--- src/rtl/md_seq_ctrl_pkg.sv ---
// Shared types and constants for the mul/div sequencing controller.
// Holds the FSM state encoding, the rstatus register index and the exception codes.
package md_seq_ctrl_pkg;

  typedef enum logic [1:0] {
    ST_IDLE  = 2'd0,
    ST_START = 2'd1,
    ST_BUSY  = 2'd2,
    ST_WB    = 2'd3
  } state_t;

  localparam logic [4:0] REG_RSTATUS = 5'd30;
  localparam logic [4:0] RSTATUS_MUL = 5'd4;
  localparam logic [4:0] RSTATUS_DIV = 5'd5;

  function automatic logic [4:0] rstatus_code(input logic kind_div);
    return kind_div ? RSTATUS_DIV : RSTATUS_MUL;
  endfunction

endpackage

--- src/rtl/md_seq_ctrl.sv ---
// Sequences the shared multi-cycle mul/div unit: freezes the pipeline, drives start pulses,
// holds operands and issues exactly one regfile write-back (result to rd, or rstatus to r30).
module md_seq_ctrl
  import md_seq_ctrl_pkg::*;
#(
  parameter int WIDTH      = 32,
  parameter int MAX_CYCLES = 40
) (
  input  logic             clock,
  input  logic             reset,
  input  logic             op_valid,
  input  logic             is_mul,
  input  logic             is_div,
  input  logic [WIDTH-1:0] op_a,
  input  logic [WIDTH-1:0] op_b,
  input  logic [4:0]       op_rd,
  input  logic [WIDTH-1:0] md_result,
  input  logic             md_rdy,
  input  logic             md_exc,
  output logic             md_start_mul,
  output logic             md_start_div,
  output logic [WIDTH-1:0] md_a,
  output logic [WIDTH-1:0] md_b,
  output logic             stall,
  output logic             wb_en,
  output logic [4:0]       wb_reg,
  output logic [WIDTH-1:0] wb_data
);

  localparam int CNT_W = $clog2(MAX_CYCLES + 1);

  state_t             r_state;
  state_t             w_next;
  logic               w_accept;
  logic               w_timeout;
  logic               w_done;
  logic               w_exc;

  logic               r_start_mul;
  logic               r_start_div;
  logic [WIDTH-1:0]   r_md_a;
  logic [WIDTH-1:0]   r_md_b;
  logic [4:0]         r_rd;
  logic               r_kind_div;
  logic [CNT_W-1:0]   r_cnt;
  logic               r_wb_en;
  logic [4:0]         r_wb_reg;
  logic [WIDTH-1:0]   r_wb_data;

  // Both kind bits set is an illegal decode and must not be accepted.
  assign w_accept  = (r_state == ST_IDLE) && op_valid && (is_mul ^ is_div);
  assign w_timeout = (r_cnt == CNT_W'(MAX_CYCLES - 1));
  assign w_done    = md_rdy || w_timeout;
  assign w_exc     = md_rdy ? md_exc : 1'b1;

  always_ff @(posedge clock) begin
    if (reset) begin
      r_state <= ST_IDLE;
    end else begin
      r_state <= w_next;
    end
  end

  always_comb begin
    w_next = r_state;
    stall  = 1'b0;
    case (r_state)
      ST_IDLE: begin
        stall = w_accept;
        if (w_accept) begin
          w_next = ST_START;
        end
      end
      ST_START: begin
        stall  = 1'b1;
        w_next = ST_BUSY;
      end
      ST_BUSY: begin
        stall = 1'b1;
        if (w_done) begin
          w_next = ST_WB;
        end
      end
      ST_WB: begin
        // Pipeline advances on this edge; op_valid still names the retiring op.
        w_next = ST_IDLE;
      end
      default: w_next = ST_IDLE;
    endcase
  end

  always_ff @(posedge clock) begin
    if (reset) begin
      r_start_mul <= 1'b0;
      r_start_div <= 1'b0;
      r_md_a      <= '0;
      r_md_b      <= '0;
      r_rd        <= '0;
      r_kind_div  <= 1'b0;
      r_cnt       <= '0;
      r_wb_en     <= 1'b0;
      r_wb_reg    <= '0;
      r_wb_data   <= '0;
    end else begin
      r_start_mul <= w_accept && is_mul;
      r_start_div <= w_accept && is_div;
      r_wb_en     <= 1'b0;
      case (r_state)
        ST_IDLE: begin
          if (w_accept) begin
            r_md_a     <= op_a;
            r_md_b     <= op_b;
            r_rd       <= op_rd;
            r_kind_div <= is_div;
          end
        end
        ST_START: begin
          r_cnt <= '0;
        end
        ST_BUSY: begin
          if (w_done) begin
            if (w_exc) begin
              r_wb_en   <= 1'b1;
              r_wb_reg  <= REG_RSTATUS;
              r_wb_data <= WIDTH'(rstatus_code(r_kind_div));
            end else begin
              r_wb_en   <= (r_rd != 5'd0);
              r_wb_reg  <= r_rd;
              r_wb_data <= md_result;
            end
          end else begin
            r_cnt <= r_cnt + CNT_W'(1);
          end
        end
        default: ;
      endcase
    end
  end

  assign md_start_mul = r_start_mul;
  assign md_start_div = r_start_div;
  assign md_a         = r_md_a;
  assign md_b         = r_md_b;
  assign wb_en        = r_wb_en;
  assign wb_reg       = r_wb_reg;
  assign wb_data      = r_wb_data;

endmodule
--- config.mk ---
export PLATFORM = ihp-sg13g2
export DESIGN_NAME = md_seq_ctrl
export DESIGN_NICKNAME = d
export VERILOG_FILES = /design/src/rtl/md_seq_ctrl_pkg.sv /design/src/rtl/md_seq_ctrl.sv
export SDC_FILE = /design/constraint.sdc
export NUM_CORES = 1
export LEC_CHECK = 0
export ABC_AREA = 1
export BUFFER_PORTS_ARGS = -buffer_cell sg13g2_buf_2
export CELL_PAD_IN_SITES_DETAIL_PLACEMENT = 1
export CELL_PAD_IN_SITES_GLOBAL_PLACEMENT = 1
export CORE_MARGIN = 18
export CORE_UTILIZATION = 36
export DETAILED_ROUTE_END_ITERATION = 10
export PLACE_DENSITY_LB_ADDON = 0.1
export SKIP_LAST_GASP = 1
export SLEW_MARGIN = 20
export SYNTH_ARGS = -nofsm -noshare
export SYNTH_HDL_FRONTEND = slang
export SYNTH_SLANG_ARGS = --single-unit
--- constraint.sdc ---
create_clock -name clock -period 0.9 [get_ports clock]
set_input_delay 0.045 -clock clock [delete_from_list [all_inputs] [get_ports clock]]
set_output_delay 0.045 -clock clock [all_outputs]
set_load 0.01 [all_outputs]
; Yosys cells after proc, flatten, opt, wreduce, memory -nomap -nowiden
; Index checks and enable logic that the tools add are counted.
[word_totals]
elab_cells = 47
inputBits = 108
reg_bits = 118
output_inout_bits = 105
[op_classes]
n_eq_ne = 7
addsub = 1
bitwise_logic = 3
reduce_logical = 14
mux = 11
[op_table]
columns = cell, count
row1 = two-way mux 32 bit, 1
row2 = case mux 6 bit (2 select lines), 1
row3 = case mux 2 bit (4 select lines), 1
row4 = AND reduction 2 bit, 4
row5 = "adder 6 x 1 -> 6 bit, second input constant", 1
row6 = "== test 6 bit, second input constant", 1
row7 = two-way mux 6 bit, 1
row8 = "!= test 2 bit, second input constant", 3
row9 = two-way mux 5 bit, 1
row10 = nonzero test 5 bit, 1
row11 = "== test 2 bit, second input constant", 2
row12 = logical AND 1 bit, 4
row13 = two-way mux 2 bit, 2
row14 = two-way mux 1 bit, 3
row15 = OR reduction 3 bit, 1
row16 = "== test 2 x 1 -> 1 bit, second input constant", 1
row17 = logical NOT 2 bit, 1
row18 = inverter 1 bit, 2
row19 = case mux 1 bit (2 select lines), 1
row20 = nonzero test 2 bit, 1
row21 = OR reduction 2 bit, 1
row22 = logical OR 1 bit, 1
row23 = XOR 1 bit, 1

; Logic depth before layout (Yosys ltp)
; Gate-level depths: netlist of the first run.
[logic_depth]
word_depth = 5
depth_mapped = 9
mapped_depth_nobuf = 8

; Worst setup path after synthesis of the first run
; OpenSTA, ideal clock, no wires.
[synth_timing]
path_kind = flip-flop to flip-flop
start = register r_cnt[0]
end = register r_wb_data[12], in the netlist wb_data[12]
slack_ns = -0.030
n_path_buf = 3
period_less_slack_ns = 0.930
arrival_time_ns = 0.811
t_required_ns = 0.781
path_stages_with_launch = 10
setup_time_ns = 0.119
cell_sequence = dfrbpq_1 nand2_2 nor2b_2 nand2_2 a21oi_2 buf_8 buf_16 buf_16 nor2_2 nor2_2
[synth_between]
elab_chain_cells = 3
[synth_lines]
columns = item, line_no
row1 = from (decl), md_seq_ctrl.sv:45  ; logic [CNT_W-1:0] r_cnt;
row2 = from (signal assigned), md_seq_ctrl.sv:132  ; r_cnt <= r_cnt + CNT_W'(1);
row3 = == test 6 bit, md_seq_ctrl.sv:52  ; assign w_timeout = (r_cnt == CNT_W'(MAX_CYCLES - 1));
row4 = logical OR 1 bit, md_seq_ctrl.sv:53  ; assign w_done = md_rdy || w_timeout;
row5 = AND reduction 2 bit (no source line), n/a
row6 = to (signal assigned), md_seq_ctrl.sv:125  ; r_wb_data <= WIDTH'(rstatus_code(r_kind_div));
row7 = to (signal assigned), md_seq_ctrl.sv:129  ; r_wb_data <= md_result;
row8 = to (decl), md_seq_ctrl.sv:48  ; logic [WIDTH-1:0] r_wb_data;
; Every way passes these cells.
; A chain may end at the register's enable or synchronous reset.

; Final worst setup path of the first run
[layout_timing]
start = register r_state[1]
end = register r_md_a[5], in the netlist md_a[5]
[layout_between]
elab_chain_cells = 4
[layout_lines]
columns = item, line_no
row1 = from (decl), md_seq_ctrl.sv:32  ; state_t r_state;
row2 = from (signal assigned), md_seq_ctrl.sv:60  ; r_state <= w_next;
row3 = logical NOT 2 bit *, "md_seq_ctrl.sv:51, md_seq_ctrl.sv:108"
row4 = logical AND 1 bit (2 in series), md_seq_ctrl.sv:51  ; assign w_accept = (r_state == ST_IDLE) && op_valid && (is_mul ^ is_div);
row5 = AND reduction 2 bit (no source line) *, n/a
row6 = to (signal assigned), md_seq_ctrl.sv:111  ; r_md_a <= op_a;
row7 = to (decl), md_seq_ctrl.sv:41  ; logic [WIDTH-1:0] r_md_a;
; Every way passes the cells marked *; elsewhere a longest branch is shown, timed or not.

==> impl_metrics.yaml, run 1 <==
power_and_ir_drop:
  total_power_uw: 18800
  leakagePower_uw: 0.681
  powerDensity_mw_per_mm2: 1050
  ir_drop_mv: 21.8
worst_setup_path:
  r2r_setup_slack_ps: -240
  critPathMaxFanout: 8
  cp.required_ps: 1130
  crit_slowest_cell: "dfrbpq_2"
  crit_path_cell_trace: "nor2_2, and2_2, o21ai_1, buf_4, buf_16, buf_16, buf_16, buf_4, o21ai_1, a21oi_1"
  reg2reg_depth: 10
  r2r-end: "md_a[5]"
  crit_path_start_kind: "flip-flop"
  max_stage_delay_ps: 190
  cp-end-kind: "flip-flop"
  path_class: "flip-flop to flip-flop"
  worst-path-buf-inv: 5
  r2r-start: "r_state[1]"
  cp_common_cell: "buf_16"
  cp_top_family: "buffers and inverters"
  arrival_ps: 1370
routing:
  num_vias: 5844
  ant_nets: 0
  viasPerCell: 4.91
  wirelength_um: 31300
  firstDrtPassIters: 4
  wl_per_cell_um: 26.3
  drcViolationCount: 0
  drt_iter0_markers: 237
layout:
  syn2layout_area_growth_pct: 74.9
  layout.nets: 1290
  final_common_cell: "buf_2"
  drive_gt1_share_pct: 34.9
  diodes: 0
  fillers: 1781
  final_cell_mix: "225 x buf_2, 118 x tiehi, 115 x inv_1, 114 x dfrbpq_1, 105 x o21ai_1"
  post-route-util_pct: 63.9
hold_path:
  hp-start: "op_valid"
  whs_endpoint: "md_start_mul"
  hp-class: "input port to flip-flop"
  holdPathStages: 4
timing:
  layout_setup_ws_ps: -243
  fin_crit_sh_pct: 127
  maxSlewHeadroom_pct: 92.3
  clock.fmax_mhz: 875
  worst_pin_slew_ps: 192
  grt_setup_unrepaired: "yes"
  setup_viol: 115
  fin_skew_ps: 4.98
  drv_fanout: 1
  finalHoldViolations: 0
  period_minus_slack_ps: 1140
  slew_violations: 0
global_route:
  grt_overflow_total: 0
  grt_pass1_vias: 6455
  grt_usage_pct: 9.79
  grt_max_degree: 17
  grt_first_pass_wirelength_um: 46500
  antenna_found_initial: 0
floorplanning:
  tap_cells: 0
  die_h_um: 204
  pin_count: 213
  die_x_um: 204
  rows: 44
  dieArea_mm2: 0.0416
  start_util_pct: 36.5
  core_area_mm2: 0.0279
clocking:
  clk_path_buf_depth: 3
  path_clk_slew_ps: 20
  h-tree-depth: 5
  cts_tree: "done"
  clkSinkCount: 118
  clockRootBuffer: "buf_8"
  cts_made_buffers: 49
  clk_latency_ps: 360
synthesis:
  postSynthCellCount: 614
  synth_seq_cells: 118
  synth_seq_area_share_pct: 56.8
  synth.cell_area_mm2: 0.0102
  synth_warnings: 1
  yosysUniqueCellTypes: 26
  avgSynthCellArea_um2: 16.6
placement:
  gp_congestion: 0.571
  pre_cts_slack_ps: -279
  place_hpwl_um: 20900
  io_buffers: 212
outcome:
  failed_checks: "max-fanout violations, negative setup slack"
  outcome: "finished, violations left"
job:
  drv_cap: 0
[how the worst max path moves through the flow]
| stage | cells after the start | from | slack, ps | end |
|---|---|---|---|---|
| floorplan | 9 | r_cnt[0] | -0.8 | wb_data[12] |
| global placement | 7 | is_div | -250 | md_b[22] |
| detailed placement | 7 | is_div | -280 | md_a[21] |
| CTS | 6 | r_state[1] | -230 | stall |
| global route | 10 | r_state[1] | -310 | md_a[5] |
| finish | 10 | r_state[1] | -240 | md_a[5] |
[layout make-up]
| cell class | count | area (um2) | share of cell area, % |
|---|---|---|---|
| multi-input combinational | 343 | 3220 | 18.1 |
| timing repair buffer | 441 | 5730 | 32.2 |
| clock inverter | 10 | 54.4 | 0.306 |
| inverter | 111 | 637 | 3.58 |
| sequential | 118 | 5790 | 32.5 |
| tie | 118 | 856 | 4.81 |
| clock buffer | 49 | 1500 | 8.45 |
[cell usage after synthesis]
cell type	number	share of area [%]
and3_1	1	0.12
inv_4	2	0.21
buf_1	8	0.57
buf_8	8	1.9
dfrbpq_1	118	57
nor2b_2	1	0.12
o21ai_1	105	9.4
a21oi_2	1	0.14
nand4_1	1	0.11
inv_1	106	5.7
nor2_1	38	2.7
nand2_2	3	0.32
nand2_1	48	3.4
a21oi_1	79	7.0
nor2b_1	5	0.45
tiehi	1	0.071
and2_1	1	0.089
nor3_2	5	0.80
nor3_1	6	0.54
nand3b_1	1	0.12
buf_2	6	0.54
nor2_2	42	4.5
buf_4	16	2.3
buf_16	3	1.3
inv_2	3	0.21
nand3_1	6	0.54
[routing by layer]
layer / up-vias / wire length [um] / global-route usage [%]
Metal2: 2703 / 18600 / 26.3
Metal5: - / 7 / 0
Metal4: 2 / 294 / 0.236
Metal1: 3075 / - / -
Metal3: 64 / 12400 / 14.1
[worst register-to-register path, delay by kind of cell, from the launching register on]
kind,cells,stage delay [ps]
AO/OA/AOI/OAI,3,240
AND/OR/NAND/NOR,2,170
buffers and inverters,5,420
flip-flops,1,190
[per-stage QoR]
stage / hold WS [ps] / setup TNS, ps / area, um2 / std cells
after detailed placement: 255 / -21090 / 13300 / 1004
final: 18.8 / -15300 / 17800 / 1190
after floorplan: 180 / -15.3 / 11000 / 731
after global routing: 10.2 / -23560 / 17800 / 1190
after global placement: 248 / -18890 / 13300 / 1004
after CTS: -0.955 / -17770 / 17100 / 1177
[cells by family (layout without fill, tap and decap cells)]
| family | Yosys count | after routing | share of synthesized area, % |
|---|---|---|---|
| and+or+nand+nor | 158 | 158 | 13.8 |
| buffers and inverters | 152 | 611 | 12.7 |
| AOI/OAI and AO/OA | 185 | 185 | 16.6 |
| other | 1 | 118 | 0.0714 |
| DFF | 118 | 118 | 56.8 |
[report_power, final]
part / switching (uW) / internal, uW
combinational: 1430 / 1730
clock: 2140 / 5290
sequential: 233 / 7930
total: 3810 / 15000
[what timing repair did]
action                                  CTS  global route
endpoints found under the setup margin  116           116
gates resized for setup                  57            69
hold buffers                            104             0
setup buffers                            12            14
pin swaps                                32            29
hold endpoints to repair                109             0
Power figures use the tool's default switching activity.
==> inputs of run 2 (changes only) <==
--- a/config.mk
+++ b/config.mk
@@ -9,12 +9,13 @@
 export BUFFER_PORTS_ARGS = -buffer_cell sg13g2_buf_2
 export CELL_PAD_IN_SITES_DETAIL_PLACEMENT = 1
 export CELL_PAD_IN_SITES_GLOBAL_PLACEMENT = 1
+export CORE_ASPECT_RATIO = 1.25
 export CORE_MARGIN = 18
 export CORE_UTILIZATION = 36
 export DETAILED_ROUTE_END_ITERATION = 10
 export PLACE_DENSITY_LB_ADDON = 0.1
 export SKIP_LAST_GASP = 1
-export SLEW_MARGIN = 20
+export SLEW_MARGIN = 30
 export SYNTH_ARGS = -nofsm -noshare
 export SYNTH_HDL_FRONTEND = slang
 export SYNTH_SLANG_ARGS = --single-unit
==> run 2 against run 1 <==
Against the previous run: the flow still finishes with violations (max-fanout violations, negative setup slack); maximum frequency decreased by 8.1%; sequential cell count unchanged; count of clock-buffer cells in the layout increased by 1; clock skew about the same; sequential power about the same; sequential share of layout area decreased by 0.79 points; final cell count increased by 1.2%.
==> impl_metrics.yaml, run 2 (synthesis gave the netlist of run 1 again) <==
routing:
  drcViolationCount: 0
  ant_nets: 0
  wirelength_um: 32200
  firstDrtPassIters: 4
  viasPerCell: 5.03
  wl_per_cell_um: 26.7
  num_vias: 6055
  drt_iter0_markers: 340
timing:
  worst_pin_slew_ps: 212
  setup_viol: 116
  final.setup.tns_ps: -22660
  finalHoldViolations: 0
  slew_violations: 0
  clock.fmax_mhz: 804
  layout_setup_ws_ps: -343
  drv_fanout: 1
  grt_setup_unrepaired: "yes"
  fin_skew_ps: 4.88
  fin_crit_sh_pct: 138
  period_minus_slack_ps: 1240
  maxSlewHeadroom_pct: 91.5
worst_setup_path:
  cp.required_ps: 1140
  r2r_setup_slack_ps: -340
  path_class: "flip-flop to flip-flop"
  critPathMaxFanout: 8
  reg2reg_depth: 10
  r2r-start: "r_state[0]"
  cp-end-kind: "flip-flop"
  arrival_ps: 1490
  r2r-end: "md_b[7]"
  crit_path_start_kind: "flip-flop"
placement:
  pre_cts_slack_ps: -412
  gp_congestion: 0.575
  place_hpwl_um: 20500
  place_area_mm2: 0.0134
  io_buffers: 212
hold_path:
  whs_endpoint: "wb_data[15]"
  holdPathStages: 6
  hp-class: "input port to flip-flop"
  hp-start: "md_exc"
clocking:
  path_clk_slew_ps: 20
  clkSinkCount: 118
  clockRootBuffer: "buf_8"
  clk_path_buf_depth: 3
  cts_tree: "done"
  clk_latency_ps: 370
  cts_made_buffers: 49
  h-tree-depth: 5
power_and_ir_drop:
  powerDensity_mw_per_mm2: 1050
  leakagePower_uw: 0.651
  ir_drop_mv: 22.1
layout:
  final_common_cell: "buf_2"
  fin_area_mm2: 0.0182
  syn2layout_area_growth_pct: 79.2
  layout.nets: 1303
  final_cell_mix: "230 x buf_2, 118 x tiehi, 116 x inv_1, 115 x dfrbpq_1, 105 x o21ai_1"
  fillers: 1761
  diodes: 0
  drive_gt1_share_pct: 34.8
floorplanning:
  die_h_um: 224
  die_x_um: 186
  pin_count: 213
  rows: 49
  start_util_pct: 36.7
  tap_cells: 0
  core_area_mm2: 0.0277
  dieArea_mm2: 0.0417
global_route:
  grt_usage_pct: 9.53
  grt_max_degree: 17
  antenna_found_initial: 0
  grt_overflow_total: 0
  grt_pass1_vias: 6434
  grt_first_pass_wirelength_um: 45700
outcome:
  failed_checks: "max-fanout violations, negative setup slack"
  outcome: "finished, violations left"
job:
  drv_cap: 0
run 2: changes by cell type in the layout (fill, tap and decap cells not counted), moves of 2 or more:
cell     before  now
nor3_2        9    7
buf_8        63   52
nand2_2       3    8
nand2_1      48   43
buf_2       225  230
nor3_1        2    4
buf_4         6    3
buf_16       33   47
buf_1        59   68
run 2: metal layers:
metal	global-route usage, %	routed length (um)	part of all wire, %
Metal2	25.3	19100	59
Metal3	13.8	12500	39
Metal4	0.0727	625	1.9
Metal5	0	0	0
run 2: how the worst max path moves through the flow:
stage / from / endpoint / cells after the start
detailed placement: r_state[0] / wb_data[23] / 10
global route: r_state[0] / stall / 7
floorplan: r_cnt[0] / wb_data[12] / 9
global placement: r_state[1] / md_b[9] / 7
finish: r_state[0] / md_b[7] / 10
CTS: r_state[0] / stall / 7
run 2: critical path: stages (launching register included):
cell and delay [ps]:
dfrbpq_2 190, nor2_2 60, and2_1 100, o21ai_1 100
buf_8 110, buf_1 100, buf_16 100, buf_8 80
buf_1 80, o21ai_1 130, a21oi_1 60
run 2: where the power goes:
part,internal (uW),switching [uW]
Combinational,1930,1500
Sequential,7930,239
Clock,5310,2150
run 2: final cells by class:
| type | count | area, um2 | share of cell area (%) |
|---|---|---|---|
| clock inverters | 10 | 54.4 | 0.299 |
| inverters | 111 | 631 | 3.46 |
| clock buffers | 50 | 1510 | 8.29 |
| tie cells | 118 | 856 | 4.70 |
| flip-flops and latches | 118 | 5790 | 31.7 |
| repair buffers | 454 | 6170 | 33.8 |
| multi-input cells | 343 | 3220 | 17.7 |
run 2: metrics by stage:
step / instances / utilization [%] / total power (uW) / hold WS [ps]
2_1_floorplan: 731 / - / 9360 / 180
3_3_place_gp: 1010 / 48.4 / 10300 / 232
3_5_place_dp: 1011 / 48.4 / 10400 / 231
4_1_cts: 1183 / 61.3 / 18300 / 1.95
5_1_grt: 1204 / 65.7 / 19700 / 15.2
6_report: 1204 / 65.7 / 19000 / 21.5
run 2: timing repair:
item,4_1_cts,5_1_grt
gates resized for setup,28,105
endpoints found under the setup margin,116,116
setup buffers,10,25
hold buffers,104,0
pin swaps,6,43
endpoints found under the hold margin,109,0
==> inputs of run 3 (changes only) <==
--- a/config.mk
+++ b/config.mk
@@ -5,15 +5,12 @@
 export SDC_FILE = /design/constraint.sdc
 export NUM_CORES = 1
 export LEC_CHECK = 0
-export ABC_AREA = 1
 export BUFFER_PORTS_ARGS = -buffer_cell sg13g2_buf_2
-export CELL_PAD_IN_SITES_DETAIL_PLACEMENT = 1
-export CELL_PAD_IN_SITES_GLOBAL_PLACEMENT = 1
 export CORE_ASPECT_RATIO = 1.25
 export CORE_MARGIN = 18
-export CORE_UTILIZATION = 36
+export CORE_UTILIZATION = 46
 export DETAILED_ROUTE_END_ITERATION = 10
-export PLACE_DENSITY_LB_ADDON = 0.1
+export PLACE_DENSITY = 0.79
 export SKIP_LAST_GASP = 1
 export SLEW_MARGIN = 30
 export SYNTH_ARGS = -nofsm -noshare
==> run 3 against run 2 <==
Against the previous run: the run still ends with max-fanout violations, negative setup slack unresolved; clock skew rose by 8.1 ps; synthesized cell count fell by 13%; register-to-register slack improved by 50 ps; clock power rose by 2%; design area rose by 0.89%; critical endpoint is now wb_reg[3].
==> impl_metrics.yaml, run 3 <==
outcome:
  outcome: "finished, violations left"
  failed_checks: "max-fanout violations, negative setup slack"
floorplanning:
  die_x_um: 166
  die_h_um: 198
  start_util_pct: 47.2
  pin_count: 213
  rows: 42
  dieArea_mm2: 0.0328
  tap_cells: 0
  core_area_mm2: 0.0205
synthesis:
  synth_seq_area_share_pct: 59.7
  yosysUniqueCellTypes: 28
  synth_top_area_share_pct: 59.7
  synth_seq_cells: 118
  synthTopCellsByArea: "dfrbpq_1 60%, nand2_1 11%, a21oi_1 7.1%"
  yosysMostFrequentCell: "nand2_1"
  postSynthCellCount: 533
  avgSynthCellArea_um2: 18.2
  synth_top_area_cell: "dfrbpq_1"
  synth.cell_area_mm2: 0.00968
  synth_warnings: 1
  synth-main-ff-cell: "dfrbpq_1"
  synth_common_cells: "141 x nand2_1, 118 x dfrbpq_1, 76 x a21oi_1"
power_and_ir_drop:
  ir_drop_mv: 13.7
  powerDensity_mw_per_mm2: 939
  total_power_uw: 17300
  leakagePower_uw: 0.377
placement:
  place_hpwl_um: 18000
  pre_cts_slack_ps: -162
  dp.cells: 913
  gp_congestion: 0.579
  io_buffers: 212
clocking:
  path_clk_slew_ps: 30
  clk_latency_ps: 370
  clkSinkCount: 118
  cts_made_buffers: 49
  h-tree-depth: 5
  cts_tree: "done"
  clockRootBuffer: "buf_8"
  clk_path_buf_depth: 3
routing:
  drt_iter0_markers: 416
  wirelength_um: 36300
  num_vias: 6382
  drcViolationCount: 0
  firstDrtPassIters: 5
  viasPerCell: 5.71
  wl_per_cell_um: 32.5
  ant_nets: 0
timing:
  slew_violations: 0
  setup_viol: 116
  clock.fmax_mhz: 839
  fin_crit_sh_pct: 132
  period_minus_slack_ps: 1190
  drv_fanout: 1
  worst_pin_slew_ps: 276
  finalHoldViolations: 0
  maxSlewHeadroom_pct: 89.0
  layout_setup_ws_ps: -292
  fin_skew_ps: 12.9
  grt_setup_unrepaired: "yes"
worst_setup_path:
  crit_path_start_kind: "flip-flop"
  path_class: "flip-flop to flip-flop"
  cp.required_ps: 1110
  arrival_ps: 1400
  critPathMaxFanout: 5
  cp-end-kind: "flip-flop"
layout:
  final_common_cell: "buf_2"
  fillers: 477
  final_cells: 1117
  multiInputGateArea_mm2: 0.00416
  final_cell_mix: "227 x buf_2, 118 x tiehi, 114 x dfrbpq_1, 106 x dlygate4sd3_1, 93 x nand2_2"
  post-route-util_pct: 89.7
  seqCellArea_mm2: 0.00579
  layout.nets: 1216
  drive_gt1_share_pct: 45.7
  syn2layout_area_growth_pct: 90.0
  diodes: 0
global_route:
  grt_pass1_vias: 6122
  grt_first_pass_wirelength_um: 48300
  antenna_found_initial: 0
  grt_overflow_total: 0
  grt_usage_pct: 13.3
  grt_max_degree: 17
hold_path:
  hp-class: "input port to flip-flop"
job:
  drv_cap: 0
==> run 3: cell count changes after synthesis, sizes merged, moves of 3 or more <==
| cell | change |
|---|---|
| a21oi | -4 |
| a221oi | +5 |
| and2 | +30 |
| buf | -3 |
| inv | -97 |
| mux2 | +33 |
| nand2 | +90 |
| nand2b | +4 |
| nor2 | -71 |
| nor2b | +31 |
| nor3 | -9 |
| nor4 | +6 |
| o21ai | -100 |
==> run 3: area by class of cell <==
class                   count  area share [%]
repair buffers            445            32.3
flip-flops and latches    118            31.5
multi-input cells         362            22.6
clock buffers              50            8.22
tie cells                 118            4.66
inverters                  14           0.414
clock inverters            10           0.296
==> run 3: per-stage QoR <==
step | setup TNS, ps | hold slack, ps | instance area, um2
floorplan | -5210 | 106 | 10500
global placement | -5700 | 214 | 13000
detailed placement | -12540 | 217 | 13000
CTS | -15130 | 15.8 | 17600
global route | -32710 | 63.5 | 18400
finish | -24910 | 74.7 | 18400
==> run 3: per-layer routing <==
metal	wire length, um	GRT usage, %	up-vias
Metal3	12400	16.3	415
Metal2	20100	38.4	3084
Metal1	-	-	2883
Metal5	0	0	-
Metal4	3830	1.68	0
==> run 3: repair_timing <==
action	4_1_cts	5_1_grt
gates resized for setup	154	119
hold buffers	106	0
gates cloned	0	0
endpoints found under the hold margin	106	0
pin swaps	80	67
setup buffers	29	19
endpoints found under the setup margin	113	118
==> run 3: cells by family (layout without fill, tap and decap cells) <==
logic type | count (synthesis) | after routing | share of synthesized area (%)
AOI/OAI and AO/OA | 87 | 87 | 8.47
xor gates and xnor gates | 2 | 2 | 0.300
buffers and inverters | 52 | 519 | 5.15
DFF | 118 | 118 | 59.7
muxes | 33 | 33 | 6.19
other | 1 | 118 | 0.0750
and+or+nand+nor | 240 | 240 | 20.1
==> run 3: final timing paths <==
path	startpoint	end	slack [ps]	cells after the start
worst max-delay path	r_cnt[2]	wb_reg[3]	-290	6
worst min-delay path	md_rdy	r_cnt[4]	70	5
worst max register to register	r_cnt[2]	wb_reg[3]	-290	6
worst min register to register	md_a[18]	md_a[18]	300	2
==> run 3: where the power goes <==
group | switching (uW) | internal (uW)
clock | 2300 | 5310
combinational | 941 | 1230
sequential | 96.7 | 7400
==> run 3: worst max-delay path, cell delays in order, from the launching register on <==
cell and delay, ps:
dfrbpq_2 190, nand3_1 140, nor4_2 160, o21ai_1 180, buf_4 140, buf_1 90
a221oi_1 140
